--- src/rtl/bubble_buffer_loader_pkg.sv ---
// bubble_pkg: shared codes, region positions, byte counts and FSM states for bubble_buffer_loader.
// BUBBLE_LOADER_4BIT_EN selects four channels per position instead of two.
package bubble_pkg;
    typedef enum logic [2:0] {ACC_BOOT = 3'b110, ACC_USER = 3'b111} acc_e;
    typedef enum logic [2:0] {S_IDLE, S_FILL, S_FETCH, S_SHIFT, S_FIN} state_e;
    localparam logic [23:0] BOOT_BASE = 24'h000000;
    localparam logic [23:0] PAGE_BASE = 24'h000200;
    localparam logic [12:0] BOOT_START = 13'd0;
    localparam logic [12:0] BOOT_SYNC_LO = 13'd1987;
    localparam logic [12:0] BOOT_SYNC_HI = 13'd2050;
    localparam logic [12:0] BOOT_DATA = 13'd2053;
    localparam logic [12:0] BOOT_TAIL_END = 13'd4105;
    localparam logic [12:0] BOOT_PAD = 13'd8190;
    localparam logic [12:0] BOOT_END = 13'd8191;
    localparam logic [12:0] USER_START = 13'd7168;
    localparam logic [12:0] USER_DATA = 13'd7171;
    localparam logic [12:0] USER_END = 13'd7751;
    localparam logic [8:0] BOOT_BYTES = 9'd480;
    localparam logic [8:0] USER_BYTES = 9'd128;
`ifdef BUBBLE_LOADER_4BIT_EN
    localparam logic [1:0] CH_LAST = 2'd3;
`else
    localparam logic [1:0] CH_LAST = 2'd1;
`endif
endpackage

--- src/rtl/bubble_buffer_loader_if.sv ---
// bubble_buffer_loader_if: load request, byte source handshake and buffer write port.
interface bubble_buffer_loader_if;
    logic        LOAD_REQ;
    logic [2:0]  ACCTYPE;
    logic [11:0] ABSPOS;
    logic        SRC_RD;
    logic [23:0] SRC_ADDR;
    logic        SRC_VALID;
    logic [7:0]  SRC_DATA;
    logic [14:0] BUFWADDR;
    logic        BUFWCLK;
    logic        BUFWDATA;
    logic        BUSY;
    logic        DONE;
    modport master (
        input  LOAD_REQ, ACCTYPE, ABSPOS, SRC_VALID, SRC_DATA,
        output SRC_RD, SRC_ADDR, BUFWADDR, BUFWCLK, BUFWDATA, BUSY, DONE
    );
    modport slave (
        output LOAD_REQ, ACCTYPE, ABSPOS, SRC_VALID, SRC_DATA,
        input  SRC_RD, SRC_ADDR, BUFWADDR, BUFWCLK, BUFWDATA, BUSY, DONE
    );
endinterface

--- src/rtl/bubble_buffer_loader_serializer.sv ---
// bubble_bit_serializer: shifts a captured byte out LSB first and flags its eighth bit.
module bubble_bit_serializer (
    input  logic       clk,
    input  logic       rst,
    input  logic       load,
    input  logic       advance,
    input  logic [7:0] din,
    output logic       data_bit,
    output logic       last_bit
);
    logic [7:0] sh;
    logic [2:0] cnt;
    always_ff @(posedge clk)
        if (rst) begin
            sh <= '0;
            cnt <= '0;
        end else if (load) begin
            sh <= din;
            cnt <= '0;
        end else if (advance) begin
            sh <= {1'b0, sh[7:1]};
            cnt <= cnt + 3'd1;
        end
    assign data_bit = sh[0];
    assign last_bit = cnt == 3'd7;
endmodule

--- src/rtl/bubble_buffer_loader.sv ---
// bubble_buffer_loader: builds the BOOT or USER page bit image and writes it into the bubble buffer.
// BUBBLE_LOADER_4BIT_EN widens the channel field to two bits (four channels per position).
module bubble_buffer_loader
    import bubble_pkg::*;
(
    input  logic MCLK,
    input  logic RST,
    bubble_buffer_loader_if.master bus
);
    state_e      state, state_nxt;
    logic [12:0] pos, pos_adv;
    logic [1:0]  ch, ch_adv;
    logic [23:0] src_addr;
    logic [8:0]  bytes_left;
    logic        is_boot, ph, last_ch, last_slot, req_ok, fill_bit, ser_bit, ser_last;
    bubble_bit_serializer u_ser (
        .clk(MCLK),
        .rst(RST),
        .load(state == S_FETCH && bus.SRC_VALID),
        .advance(state == S_SHIFT && ph),
        .din(bus.SRC_DATA),
        .data_bit(ser_bit),
        .last_bit(ser_last)
    );
    // ph doubles as the write strobe: phase A = 0, phase B = 1
    always_ff @(posedge MCLK)
        if (RST) begin
            state <= S_IDLE;
            ph <= 1'b0;
            pos <= '0;
            ch <= '0;
            src_addr <= '0;
            bytes_left <= '0;
            is_boot <= 1'b0;
        end else begin
            state <= state_nxt;
            ph <= (state == S_FILL || state == S_SHIFT) && !ph;
            if (state == S_IDLE && req_ok) begin
                is_boot <= bus.ACCTYPE == ACC_BOOT;
                pos <= bus.ACCTYPE == ACC_BOOT ? BOOT_START : USER_START;
                ch <= '0;
                src_addr <= bus.ACCTYPE == ACC_BOOT ? BOOT_BASE : PAGE_BASE + {5'd0, bus.ABSPOS, 7'd0};
                bytes_left <= bus.ACCTYPE == ACC_BOOT ? BOOT_BYTES : USER_BYTES;
            end
            if (ph && !last_slot) begin
                pos <= pos_adv;
                ch <= ch_adv;
            end
            if (state == S_SHIFT && ph && ser_last) begin
                bytes_left <= bytes_left - 9'd1;
                src_addr <= src_addr + 24'd1;
            end
        end
    always_comb begin
        last_ch = ch == CH_LAST;
        ch_adv = last_ch ? 2'd0 : ch + 2'd1;
        pos_adv = !last_ch ? pos : (is_boot && pos == BOOT_TAIL_END) ? BOOT_PAD : pos + 13'd1;
        last_slot = last_ch && pos == (is_boot ? BOOT_END : USER_END);
        req_ok = bus.LOAD_REQ && (bus.ACCTYPE == ACC_BOOT || bus.ACCTYPE == ACC_USER);
        state_nxt = state;
        case (state)
            S_IDLE:  state_nxt = req_ok ? S_FILL : S_IDLE;
            S_FILL:  if (ph) state_nxt = last_slot ? S_FIN :
                         (ch_adv == 2'd0 && pos_adv == (is_boot ? BOOT_DATA : USER_DATA)) ? S_FETCH : S_FILL;
            S_FETCH: state_nxt = bus.SRC_VALID ? S_SHIFT : S_FETCH;
            S_SHIFT: if (ph && ser_last) state_nxt = bytes_left == 9'd1 ? S_FILL : S_FETCH;
            default: state_nxt = S_IDLE;
        endcase
    end
    // positions after the data bytes (4-bit mode) reuse the region's trailing filler
    always_comb begin
        fill_bit = is_boot && pos < BOOT_PAD && !(ch == 2'd0 && pos >= BOOT_SYNC_LO && pos <= BOOT_SYNC_HI);
`ifdef BUBBLE_LOADER_4BIT_EN
        bus.BUFWADDR = {pos, ch};
`else
        bus.BUFWADDR = {1'b0, pos, ch[0]};
`endif
        bus.BUFWCLK = ph;
        bus.BUFWDATA = state == S_SHIFT ? ser_bit : state == S_FILL && fill_bit;
        bus.SRC_RD = state == S_FETCH;
        bus.SRC_ADDR = src_addr;
        bus.BUSY = state != S_IDLE;
        bus.DONE = state == S_FIN;
    end
endmodule

--- src/flat_wrapper.sv ---
// flat-port wrapper written by rule: the top's interface ports become plain ports
module bubble_buffer_loader_flat import bubble_pkg::*;
  (MCLK, RST, bus_LOAD_REQ, bus_ACCTYPE, bus_ABSPOS, bus_SRC_VALID, bus_SRC_DATA, bus_SRC_RD, bus_SRC_ADDR, bus_BUFWADDR, bus_BUFWCLK, bus_BUFWDATA, bus_BUSY, bus_DONE);
  bubble_buffer_loader_if bus_i ();
  input  logic MCLK;
  input  logic RST;
  input wire logic [$bits(bus_i.LOAD_REQ)-1:0] bus_LOAD_REQ;
  input wire logic [$bits(bus_i.ACCTYPE)-1:0] bus_ACCTYPE;
  input wire logic [$bits(bus_i.ABSPOS)-1:0] bus_ABSPOS;
  input wire logic [$bits(bus_i.SRC_VALID)-1:0] bus_SRC_VALID;
  input wire logic [$bits(bus_i.SRC_DATA)-1:0] bus_SRC_DATA;
  output wire logic [$bits(bus_i.SRC_RD)-1:0] bus_SRC_RD;
  output wire logic [$bits(bus_i.SRC_ADDR)-1:0] bus_SRC_ADDR;
  output wire logic [$bits(bus_i.BUFWADDR)-1:0] bus_BUFWADDR;
  output wire logic [$bits(bus_i.BUFWCLK)-1:0] bus_BUFWCLK;
  output wire logic [$bits(bus_i.BUFWDATA)-1:0] bus_BUFWDATA;
  output wire logic [$bits(bus_i.BUSY)-1:0] bus_BUSY;
  output wire logic [$bits(bus_i.DONE)-1:0] bus_DONE;
  assign bus_i.LOAD_REQ = bus_LOAD_REQ;
  assign bus_i.ACCTYPE = bus_ACCTYPE;
  assign bus_i.ABSPOS = bus_ABSPOS;
  assign bus_i.SRC_VALID = bus_SRC_VALID;
  assign bus_i.SRC_DATA = bus_SRC_DATA;
  assign bus_SRC_RD = bus_i.SRC_RD;
  assign bus_SRC_ADDR = bus_i.SRC_ADDR;
  assign bus_BUFWADDR = bus_i.BUFWADDR;
  assign bus_BUFWCLK = bus_i.BUFWCLK;
  assign bus_BUFWDATA = bus_i.BUFWDATA;
  assign bus_BUSY = bus_i.BUSY;
  assign bus_DONE = bus_i.DONE;
  bubble_buffer_loader u_core (.MCLK(MCLK), .RST(RST), .bus(bus_i));
endmodule
--- config.mk ---
export PLATFORM = asap7
export DESIGN_NAME = bubble_buffer_loader_flat
export DESIGN_NICKNAME = d
export VERILOG_FILES = /design/src/rtl/bubble_buffer_loader_pkg.sv /design/src/rtl/bubble_buffer_loader_if.sv /design/src/rtl/bubble_buffer_loader_serializer.sv /design/src/rtl/bubble_buffer_loader.sv /design/src/flat_wrapper.sv
export SDC_FILE = /design/constraint.sdc
export NUM_CORES = 1
export LEC_CHECK = 0
export ABC_AREA = 1
export BUFFER_PORTS_ARGS = -buffer_cell BUFx4_ASAP7_75t_R
export CAP_MARGIN = 15
export CORE_ASPECT_RATIO = 0.6
export CORE_MARGIN = 0.75
export CORE_UTILIZATION = 28
export CORNER = TC
export CTS_CLUSTER_DIAMETER = 40
export DETAILED_ROUTE_END_ITERATION = 10
export PLACE_DENSITY_LB_ADDON = 0.08
export SYNTH_ARGS = -nofsm -noshare
export SYNTH_HDL_FRONTEND = slang
export SYNTH_SLANG_ARGS = --single-unit
--- constraint.sdc ---
# times in ps, capacitances in fF
create_clock -name MCLK -period 285 [get_ports MCLK]
set_input_delay 28.5 -clock MCLK [delete_from_list [all_inputs] [get_ports MCLK]]
set_output_delay 28.5 -clock MCLK [all_outputs]
set_load 2 [all_outputs]
# After elaboration in Yosys (flattened, before gate mapping)
# Index checks and enable logic that the tools add are counted.
[op_classes]
n_addsub = 6
multipliers = 0
n_div = 0
order_cmp = 3
n_eq_ne = 14
shifts = 0
n_mux = 27
bitwise = 0
n_reduce_logical = 30
[ops]
columns = ["op", "n"]
rows = [
  ["$mux 13", 6],
  ["$mux 24", 3],
  ["$mux 9", 4],
  ["$eq 13x13->1", 2],
  ["$add 24x1->24 const B", 1],
  ["$add 10x19->20 const A", 1],
  ["$logic_and 1x1->1", 16],
  ["$mux 8", 2],
  ["$add 13x1->13 const B", 1],
  ["$eq 13x13->1 const B", 1],
  ["$ge 13x11->1 const B", 1],
  ["$le 13x12->1 const B", 1],
  ["$lt 13x13->1 const B", 1],
  ["$eq 3x3->1 const B", 4],
  ["$pmux 3 s4", 1],
  ["$mux 2", 5],
  ["$eq 9x1->1 const B", 1],
  ["$mux 3", 3],
  ["$sub 9x1->9 const B", 1],
  ["$eq 3x2->1 const B", 2],
  ["$reduce_bool 2->1", 3],
  ["$logic_not 2->1", 2],
  ["$add 3x1->3 const B", 1],
  ["$eq 3x1->1 const B", 1],
  ["other kinds (11)", 16],
]
[totals]
reg_bits = 64
latch_bits = 0
mem_bits_rw = 0
romBits = 0
inputBits = 27
output_inout_bits = 44
elab_cells = 89
memories = 0

# Longest topological paths before layout
# Gate-level depths: netlist of run 1.
[depth]
depth_word = 10
depth_mapped = 13
mapped_depth_nobuf = 12

# Cells and area by module
# From an unflattened synthesis of run 1, not the netlist that was laid out.
[hier_totals]
cells_unflattened = 586
hier_area_um2 = 68.351
[by_module_without_submodules]
columns = ["mod", "n_inst", "cells_per_inst", "area_per_inst_um2", "seq_area_each_um2"]
rows = [
  ["bubble_buffer_loader", 1, 517, 59.399, 15.455],
  ["bubble_bit_serializer", 1, 69, 8.952, 3.208],
]

# Least setup slack after synthesis of run 1
# OpenSTA, ideal clock, no wires.
[synth_path]
kind = "reg2reg"
from = "register u_core.ch[0]"
to = "register u_core.pos[0]"
setup_time_ps = 18.1
t_arrival_ps = 296.3
required_ps = 266.9
setup_slack_ps = -29.4
path_stages_with_launch = 11
path_buffers = 0
synth_period_minus_slack_ps = 314.4
path_cell_list = "DFFHQNx1 -> INVx5 -> NAND2x2 -> NOR2x2 -> NAND2x2 -> NOR3x1 -> OA21x2 -> NAND2x2 -> AOI21x1 -> AND2x2 -> OA21x2"
[synth_via]
elab_chain_len = 5
word_cells_on_any_way = 7
cone_classes = "eq/ne: 1; mux: 2; reduce/logical: 4"
[synth_lines]
columns = ["item", "line", "rtl"]
rows = [
  ["start: declaration", "bubble_buffer_loader.sv:12", "logic [1:0] ch, ch_adv;"],
  ["start signal: assignment", "bubble_buffer_loader.sv:47", "ch <= ch_adv;"],
  ["$eq 2x1->1 (*)", "bubble_buffer_loader.sv:55", "last_ch = ch == CH_LAST;"],
  ["$logic_and 1x1->1", "bubble_buffer_loader.sv:58", "last_slot = last_ch && pos == (is_boot ? BOOT_END : USER_END);"],
  ["$logic_not 1->1", "bubble_buffer_loader.sv:45", "if (ph && !last_slot) begin"],
  ["$logic_and 1x1->1", "bubble_buffer_loader.sv:45", ""],
  ["$mux 13 / $reduce_bool 2->1 (equally long branches)", "n/a", ""],
  ["end signal: assignment", "bubble_buffer_loader.sv:40", "pos <= bus.ACCTYPE == ACC_BOOT ? BOOT_START : USER_START;"],
  ["end signal: assignment", "bubble_buffer_loader.sv:46", "pos <= pos_adv;"],
  ["end: declaration", "bubble_buffer_loader.sv:11", "logic [12:0] pos, pos_adv;"],
]
# Every way passes the cells marked *; elsewhere a longest branch is shown, timed or not.
# A chain may end at the register's enable or synchronous reset.

# Worst setup path in the final report of run 1
[layout_path]
from = "register u_core.pos[3]"
to = "output port bus_BUFWDATA"
[layout_via]
elab_chain_len = 7
word_cells_on_any_way = 10
cone_classes = "order compare: 3; mux: 1; reduce/logical: 6"
[layout_lines]
columns = ["item", "line", "rtl"]
rows = [
  ["$ge 13x11->1", "bubble_buffer_loader.sv:72", "fill_bit = is_boot && pos < BOOT_PAD && !(ch == 2'd0 && pos >= BOOT_SYNC_LO && pos <= BOOT_SYNC_HI);"],
  ["$logic_and 1x1->1 (2 in a row)", "bubble_buffer_loader.sv:72", ""],
  ["$logic_not 1->1", "bubble_buffer_loader.sv:72", ""],
  ["$logic_and 1x1->1 (*)", "bubble_buffer_loader.sv:72", ""],
  ["$logic_and 1x1->1 (*)", "bubble_buffer_loader.sv:79", "bus.BUFWDATA = state == S_SHIFT ? ser_bit : state == S_FILL && fill_bit;"],
  ["$mux 1 (*)", "bubble_buffer_loader.sv:79", ""],
  ["end: declaration", "flat_wrapper.sv:16", "output wire logic [$bits(bus_i.BUFWDATA)-1:0] bus_BUFWDATA;"],
]
# Marked as above.

==> results.json, run 1 <==
{
  "status": "complete, but fails checks",
  "failed_checks": "negative setup slack",
  "die-width_um": 21.43,
  "vias_per_cell": 6.658,
  "cts_max_path_buffers": 2,
  "dp.cells": 850,
  "grt_pass1_vias": 5344,
  "p_leak_nw": 105.2,
  "synth-seq-area-share": 0.2796,
  "hold_violations": 0,
  "ioPinCount": 71,
  "startpoint_type": "flip-flop",
  "rows": 44,
  "seq_power_share": 0.368,
  "dp_slack_ps": -23.57,
  "period_share": 1.203,
  "grt_overflow": 0,
  "wl_m2_um": 964,
  "p_total_mw": 0.8489,
  "n_antenna_cell": 0,
  "vias": 5879,
  "tightest_slew_ps": 71.37,
  "ant_nets": 0,
  "clkPwrFrac": 0.248,
  "ys_types": 33,
  "drive_above_1_share": 0.4214,
  "setup_viol": 17,
  "p_int_mw": 0.5627,
  "ys_seq_elements": 64,
  "clk_pin_slew_worst_paths_ps": 22,
  "ys_warn_count": 1,
  "stdcell_count": 883,
  "wl_m4_um": 157,
  "rsz0062_at_grt": "yes",
  "switchingPower_mw": 0.2861,
  "root_buffer": "BUFx4",
  "synth.largest_area_cell": "DFFHQNx1",
  "ir_drop_uv": 2521,
  "hold_path.class": "in2reg",
  "cts_buffers": 9,
  "drcViolationCount": 0,
  "required_ps": 257,
  "switching_share": 0.3370,
  "grt_usage": 0.08093,
  "max_slew_margin": 0.7770,
  "async_flop_share": 0,
  "area_growth_pct": 36.22,
  "core_um2": 236.7,
  "port-buffer-count": 69,
  "fillers": 1237,
  "m3_length_um": 709,
  "htreeDepth": 3,
  "slew_viol_final": 0,
  "drt_first_pass_iters": 5,
  "max_freq_mhz": 2917,
  "globalplace.congestion": 0.5768,
  "cp-end-kind": "primary output",
  "dp_hpwl_mm": 1.520,
  "die_h_um": 13.46,
  "powerDensity_mw_per_mm2": 9337,
  "drt_iter0_markers": 128,
  "die-area_um2": 288.5,
  "grt_start_max_net_pins": 18,
  "setup_slack_ps": -57.83,
  "whs_ps": 4.904,
  "nets": 817,
  "avgRoutedWirePerCell_um": 2.119,
  "insertion_delay_ps": 65,
  "fin_util": 0.3841,
  "final_period_minus_worst_setup_slack_ps": 342.8,
  "combPwrFrac": 0.384,
  "critical_path_arrival_ps": 314,
  "yosys-top-cells-area": "DFFHQNx1, NOR2x1, NAND2x1, AO21x1, AOI21x1",
  "crit_type": "reg2out",
  "synth_flop_cell": "DFFHQNx1",
  "start_util": 0.2820,
  "syn_area_um2": 66.75,
  "cts_tree": "built",
  "crit_path_max_fanout": 3,
  "syn_avg_cell_area_um2": 0.1112,
  "maxCapViolCount": 0,
  "synth_top_area_share": 0.2796,
  "grt_pass1_wl_mm": 2.829,
  "finClkSkew_ps": 3.872,
  "syn_inst": 600,
  "routed_wl_mm": 1.871,
  "syn-num-nets": 627,
  "cts_num_sinks": 64
}
-- what timing repair did --
| item | in CTS | in global routing |
|---|---|---|
| endpoints found under the setup margin | 33 | 42 |
| pin swaps | 15 | 30 |
| gates resized for setup | 23 | 22 |
| hold endpoints to repair | 2 | 1 |
| gates cloned | 0 | 1 |
| setup buffers | 8 | 8 |
| hold buffers | 2 | 1 |
-- state kept, by name, indices dropped and copies added, names as in the netlist --
name,flops
u_core.bus.SRC_ADDR,24
u_core.u_ser.cnt,3
u_core.u_ser.sh,8
u_core.ch,2
u_core.bytes_left,9
u_core.bus.BUFWCLK,1
u_core.pos,13
u_core.is_boot,1
u_core.state,3
-- final cells by class --
class / count / area, um^2 / area share
Clock buffer: 13 / 1.560 / 0.01716
Clock inverter: 3 / 0.2479 / 0.002726
Inverter: 102 / 4.753 / 0.05228
Multi-Input combinational cell: 409 / 43.23 / 0.4755
Sequential cell: 64 / 18.69 / 0.2056
Tap cell: 88 / 2.566 / 0.02822
Tie cell: 1 / 0.04374 / 0.0004811
Timing Repair Buffer: 203 / 19.83 / 0.2181
-- per-stage QoR --
step	area (um^2)	TNS, ps
2_1_floorplan	67.72	-430.8
3_3_place_gp	85.91	-198.3
3_5_place_dp	85.91	-196.5
4_1_cts	89.46	-505.5
5_1_grt	90.92	-660.7
6_report	90.92	-352.5
-- Yosys cell counts (all sizes together), types with 2 or more instances --
cell type	count
AND2	25
AND3	31
AND4	9
AND5	2
AO21	55
AO32	2
AOI21	37
AOI211	2
AOI221	2
BUF	24
DFFHQN	64
INV	102
NAND2	62
NAND3	13
NOR2	67
NOR3	5
OA21	29
OA211	10
OAI21	20
OAI22	7
OR2	2
OR3	20
XOR2	7
-- cell usage in the layout, fill, tap and decap left out, drive strengths merged --
| cell type | Yosys | final |
|---|---|---|
| XOR2 | 7 | 7 |
| OR3 | 20 | 20 |
| DFFHQN | 64 | 64 |
| OAI22 | 7 | 7 |
| AND3 | 31 | 31 |
| AND5 | 2 | 2 |
| NOR3 | 5 | 5 |
| AND2 | 25 | 25 |
| NAND3 | 13 | 13 |
| AOI221 | 2 | 2 |
| AOI211 | 2 | 2 |
| AO32 | 2 | 2 |
| INV | 102 | 105 |
| AND4 | 9 | 9 |
| NAND2 | 62 | 62 |
| AO22 | 1 | 1 |
| OAI21 | 20 | 20 |
| OA211 | 10 | 10 |
| AOI21 | 37 | 37 |
| NOR2 | 67 | 67 |
| AO21 | 55 | 55 |
| BUF | 24 | 216 |
| OA21 | 29 | 29 |
| OR2 | 2 | 2 |
| OR4 | 1 | 1 |
| TIELO | 1 | 1 |
-- final timing paths --
path | start | end | slack [ps] | cells past startpoint
worst max-delay path | u_core.pos[3]$_SDFFE_PP0P_ | bus_BUFWDATA | -58 | 7
worst min-delay path | bus_SRC_DATA[5] | u_core.u_ser.sh[5]$_SDFFE_PP0P_ | 5 | 4
worst max register to register | u_core.ch[0]$_SDFFE_PP0P_ | u_core.pos[8]$_SDFFE_PP0P_ | -27 | 11
worst min register to register | u_core.bytes_left[3]$_SDFFE_PP0P_ | u_core.bytes_left[3]$_SDFFE_PP0P_ | 65 | 2
-- layer usage --
metal / track usage / part of all wire
M5: 0.01741 / 0.021
M3: 0.1255 / 0.38
M2: 0.2258 / 0.52
M6: 0 / 0
M4: 0.02897 / 0.084
M7: 0 / 0
-- power groups by stage --
stage	clock [mW]	sequential, mW	combinational [mW]
5_1_grt	0.226	0.314	0.340
3_3_place_gp	0	0.324	0.297
4_1_cts	0.217	0.311	0.311
2_1_floorplan	0	0.323	0.182
6_report	0.211	0.312	0.326
3_5_place_dp	0	0.323	0.296
-- logic make-up after synthesis --
kind of cell              after synthesis  share of synthesized area
other                                   1                  0.0006553
buffers and inverters                 126                    0.09589
AOI/OAI and AO/OA                     165                     0.2656
xor gates and xnor gates                7                    0.01682
and+or+nand+nor                       237                     0.3414
DFF                                    64                     0.2796
-- worst max-delay path, cell delays in order (launching register included) --
cell      delay [ps]
DFFHQNx1          64
BUFx3             25
AND3x1            32
AND3x1            34
OAI21x1           11
AO21x1            27
AO32x1            35
BUFx4f            21
Power figures use the tool's default switching activity.
==> run 2, diff against run 1 <==
Settings changed: REMOVE_ABC_BUFFERS from default to 1.
==> run 2 against run 1 <==
Against the previous run: the run still ends with negative setup slack unresolved; first-iteration DRC count fell by 42%; worst hold slack barely moved; highest routed layer unchanged; combinational power fell by 4%; via count rose by 0.51%; largest power group is now registers; cell area rose by 0.72%; fmax rose by 3.0%; clock skew rose by 0.58 ps.
==> results.json, run 2 (synthesized netlist as in run 1, its figures left out) <==
{
  "cp_slowest_cell": "DFFHQNx1",
  "routed_wl_mm": 1.868,
  "vias": 5909,
  "p_total_mw": 0.8120,
  "root_buffer": "BUFx4",
  "crit_path_max_fanout": 4,
  "cts_max_path_buffers": 2,
  "insertion_delay_ps": 66,
  "final_period_minus_worst_setup_slack_ps": 332.8,
  "startpoint": "u_core.pos[7]$_SDFFE_PP0P_",
  "combPwrFrac": 0.384,
  "globalplace.congestion": 0.5643,
  "required_ps": 257,
  "layout_common_cells": "BUFx3, INVx1, BUFx4",
  "grt_pass1_vias": 5418,
  "area.sequential_um2": 18.71,
  "ioPinCount": 71,
  "cp-end-kind": "primary output",
  "dp.cells": 846,
  "die-width_um": 21.43,
  "avgRoutedWirePerCell_um": 2.094,
  "core_um2": 236.7,
  "vias_per_cell": 6.624,
  "tightest_slew_ps": 76.19,
  "start_util": 0.2820,
  "rows": 44,
  "grt_usage": 0.08016,
  "switchingPower_mw": 0.2893,
  "crit_chain": "AND2x2, NAND2x1, BUFx3, OR3x1, AO21x1, AO32x1, BUFx4f",
  "failed_checks": "negative setup slack",
  "fillers": 1262,
  "clk_pin_slew_worst_paths_ps": 24,
  "hp-start": "bus_SRC_DATA[1]",
  "wl_m4_um": 135,
  "p_leak_nw": 108.1,
  "crit-reg2reg-launch": "u_core.pos[1]$_SDFFE_PP0P_",
  "maxCapViolCount": 0,
  "startpoint_type": "flip-flop",
  "setup_viol": 35,
  "m3_length_um": 741,
  "whs_ps": 4.909,
  "multi_input_area_um2": 43.04,
  "drive_above_1_share": 0.4341,
  "area_growth_pct": 37.20,
  "period_share": 1.168,
  "n_antenna_cell": 0,
  "grt_start_max_net_pins": 18,
  "setup_slack_ps": -47.77,
  "drt_first_pass_iters": 3,
  "p_int_mw": 0.5226,
  "wl_m2_um": 947,
  "die-area_um2": 288.5,
  "htreeDepth": 3,
  "critical_path_arrival_ps": 304,
  "max_slew_margin": 0.7619,
  "drcViolationCount": 0,
  "switching_share": 0.3563,
  "port-buffer-count": 69,
  "seq_power_share": 0.384,
  "clkPwrFrac": 0.232,
  "dp_hpwl_mm": 1.485,
  "max_freq_mhz": 3005,
  "grt_overflow": 0,
  "die_h_um": 13.46,
  "cts_num_sinks": 64,
  "ir_drop_uv": 2262,
  "finClkSkew_ps": 4.454,
  "rsz0062_at_grt": "yes",
  "largest_reg_flops": 24,
  "slew_viol_final": 0,
  "hold_path.class": "in2reg",
  "stdcell_count": 892,
  "nets": 826,
  "crit_type": "reg2out",
  "slowest_delay_ps": 67,
  "powerDensity_mw_per_mm2": 8867,
  "ant_nets": 0,
  "status": "complete, but fails checks",
  "drt_iter0_markers": 74,
  "cts_tree": "built",
  "cts_buffers": 9,
  "grt_pass1_wl_mm": 2.821,
  "dr.max_layer_used": "M5",
  "final_common_cell": "BUFx3",
  "hold_violations": 0
}
-- run 2: changes by cell type in the layout (fill, tap and decap cells not counted), moves of 3 or more --
cell   before  now
BUFx3     112  117
INVx2       7   10
INVx1      91   88
INVx3       2    6
-- run 2: worst max-delay path, delay by kind of cell (launching register included) --
family | cells | cell delay, ps
simple gates | 3 | 71
compound gates | 2 | 57
buf+inv | 2 | 42
flops | 1 | 67
-- run 2: metrics by stage --
| stage | instance area (um^2) | TNS, ps | util | setup slack [ps] |
|---|---|---|---|---|
| 6_report | 91.58 | -402.4 | 0.3869 | -47.77 |
| 4_1_cts | 89.26 | -295.7 | 0.3771 | -53.34 |
| 5_1_grt | 91.58 | -885.9 | 0.3869 | -63.99 |
| 3_3_place_gp | 84.72 | -318.9 | 0.3579 | -21.87 |
| 2_1_floorplan | 64.94 | -2603 | - | -123.6 |
| 3_5_place_dp | 84.72 | -365.9 | 0.3579 | -25.98 |
-- run 2: worst paths after layout --
kind                                           end  slack, ps  cells after the start
setup / recovery                      bus_BUFWDATA        -48                      7
hold / removal     u_core.u_ser.sh[1]$_SDFFE_PP0P_          5                      4
setup reg to reg        u_core.pos[9]$_SDFFE_PP0P_        -24                     12
hold reg to reg   u_core.u_ser.cnt[2]$_SDFFE_PP0P_         64                      2
-- run 2: power groups by stage --
stage	logic (mW)	registers (mW)	clock network, mW
detailed placement	0.288	0.323	0
global route	0.326	0.313	0.202
CTS	0.304	0.311	0.194
finish	0.312	0.312	0.189
floorplan	0.166	0.325	0
global placement	0.288	0.323	0
-- run 2: metal layers --
metal	vias to the layer above	GRT usage
M1	2360	-
M6	0	0
M5	0	0.01928
M2	3211	0.2207
M7	-	0
M4	69	0.02681
M3	269	0.1271
-- run 2: final cells by class --
type / instances / area share
Timing Repair inverter: 1 / 0.0007961
Clock inverter: 6 / 0.005732
Timing Repair Buffer: 211 / 0.2274
Sequential cell: 64 / 0.2043
Multi-Input combinational cell: 409 / 0.4700
Clock buffer: 10 / 0.01130
Inverter: 102 / 0.05206
Tap cell: 88 / 0.02802
Tie cell: 1 / 0.0004776
-- run 2: what timing repair did --
| item | CTS | global route |
|---|---|---|
| hold buffers | 4 | 0 |
| setup buffers | 16 | 12 |
| cloned | 1 | 1 |
| endpoints found under the setup margin | 36 | 49 |
| gates resized for setup | 31 | 37 |
| pin swaps | 23 | 35 |
| endpoints found under the hold margin | 8 | 0 |
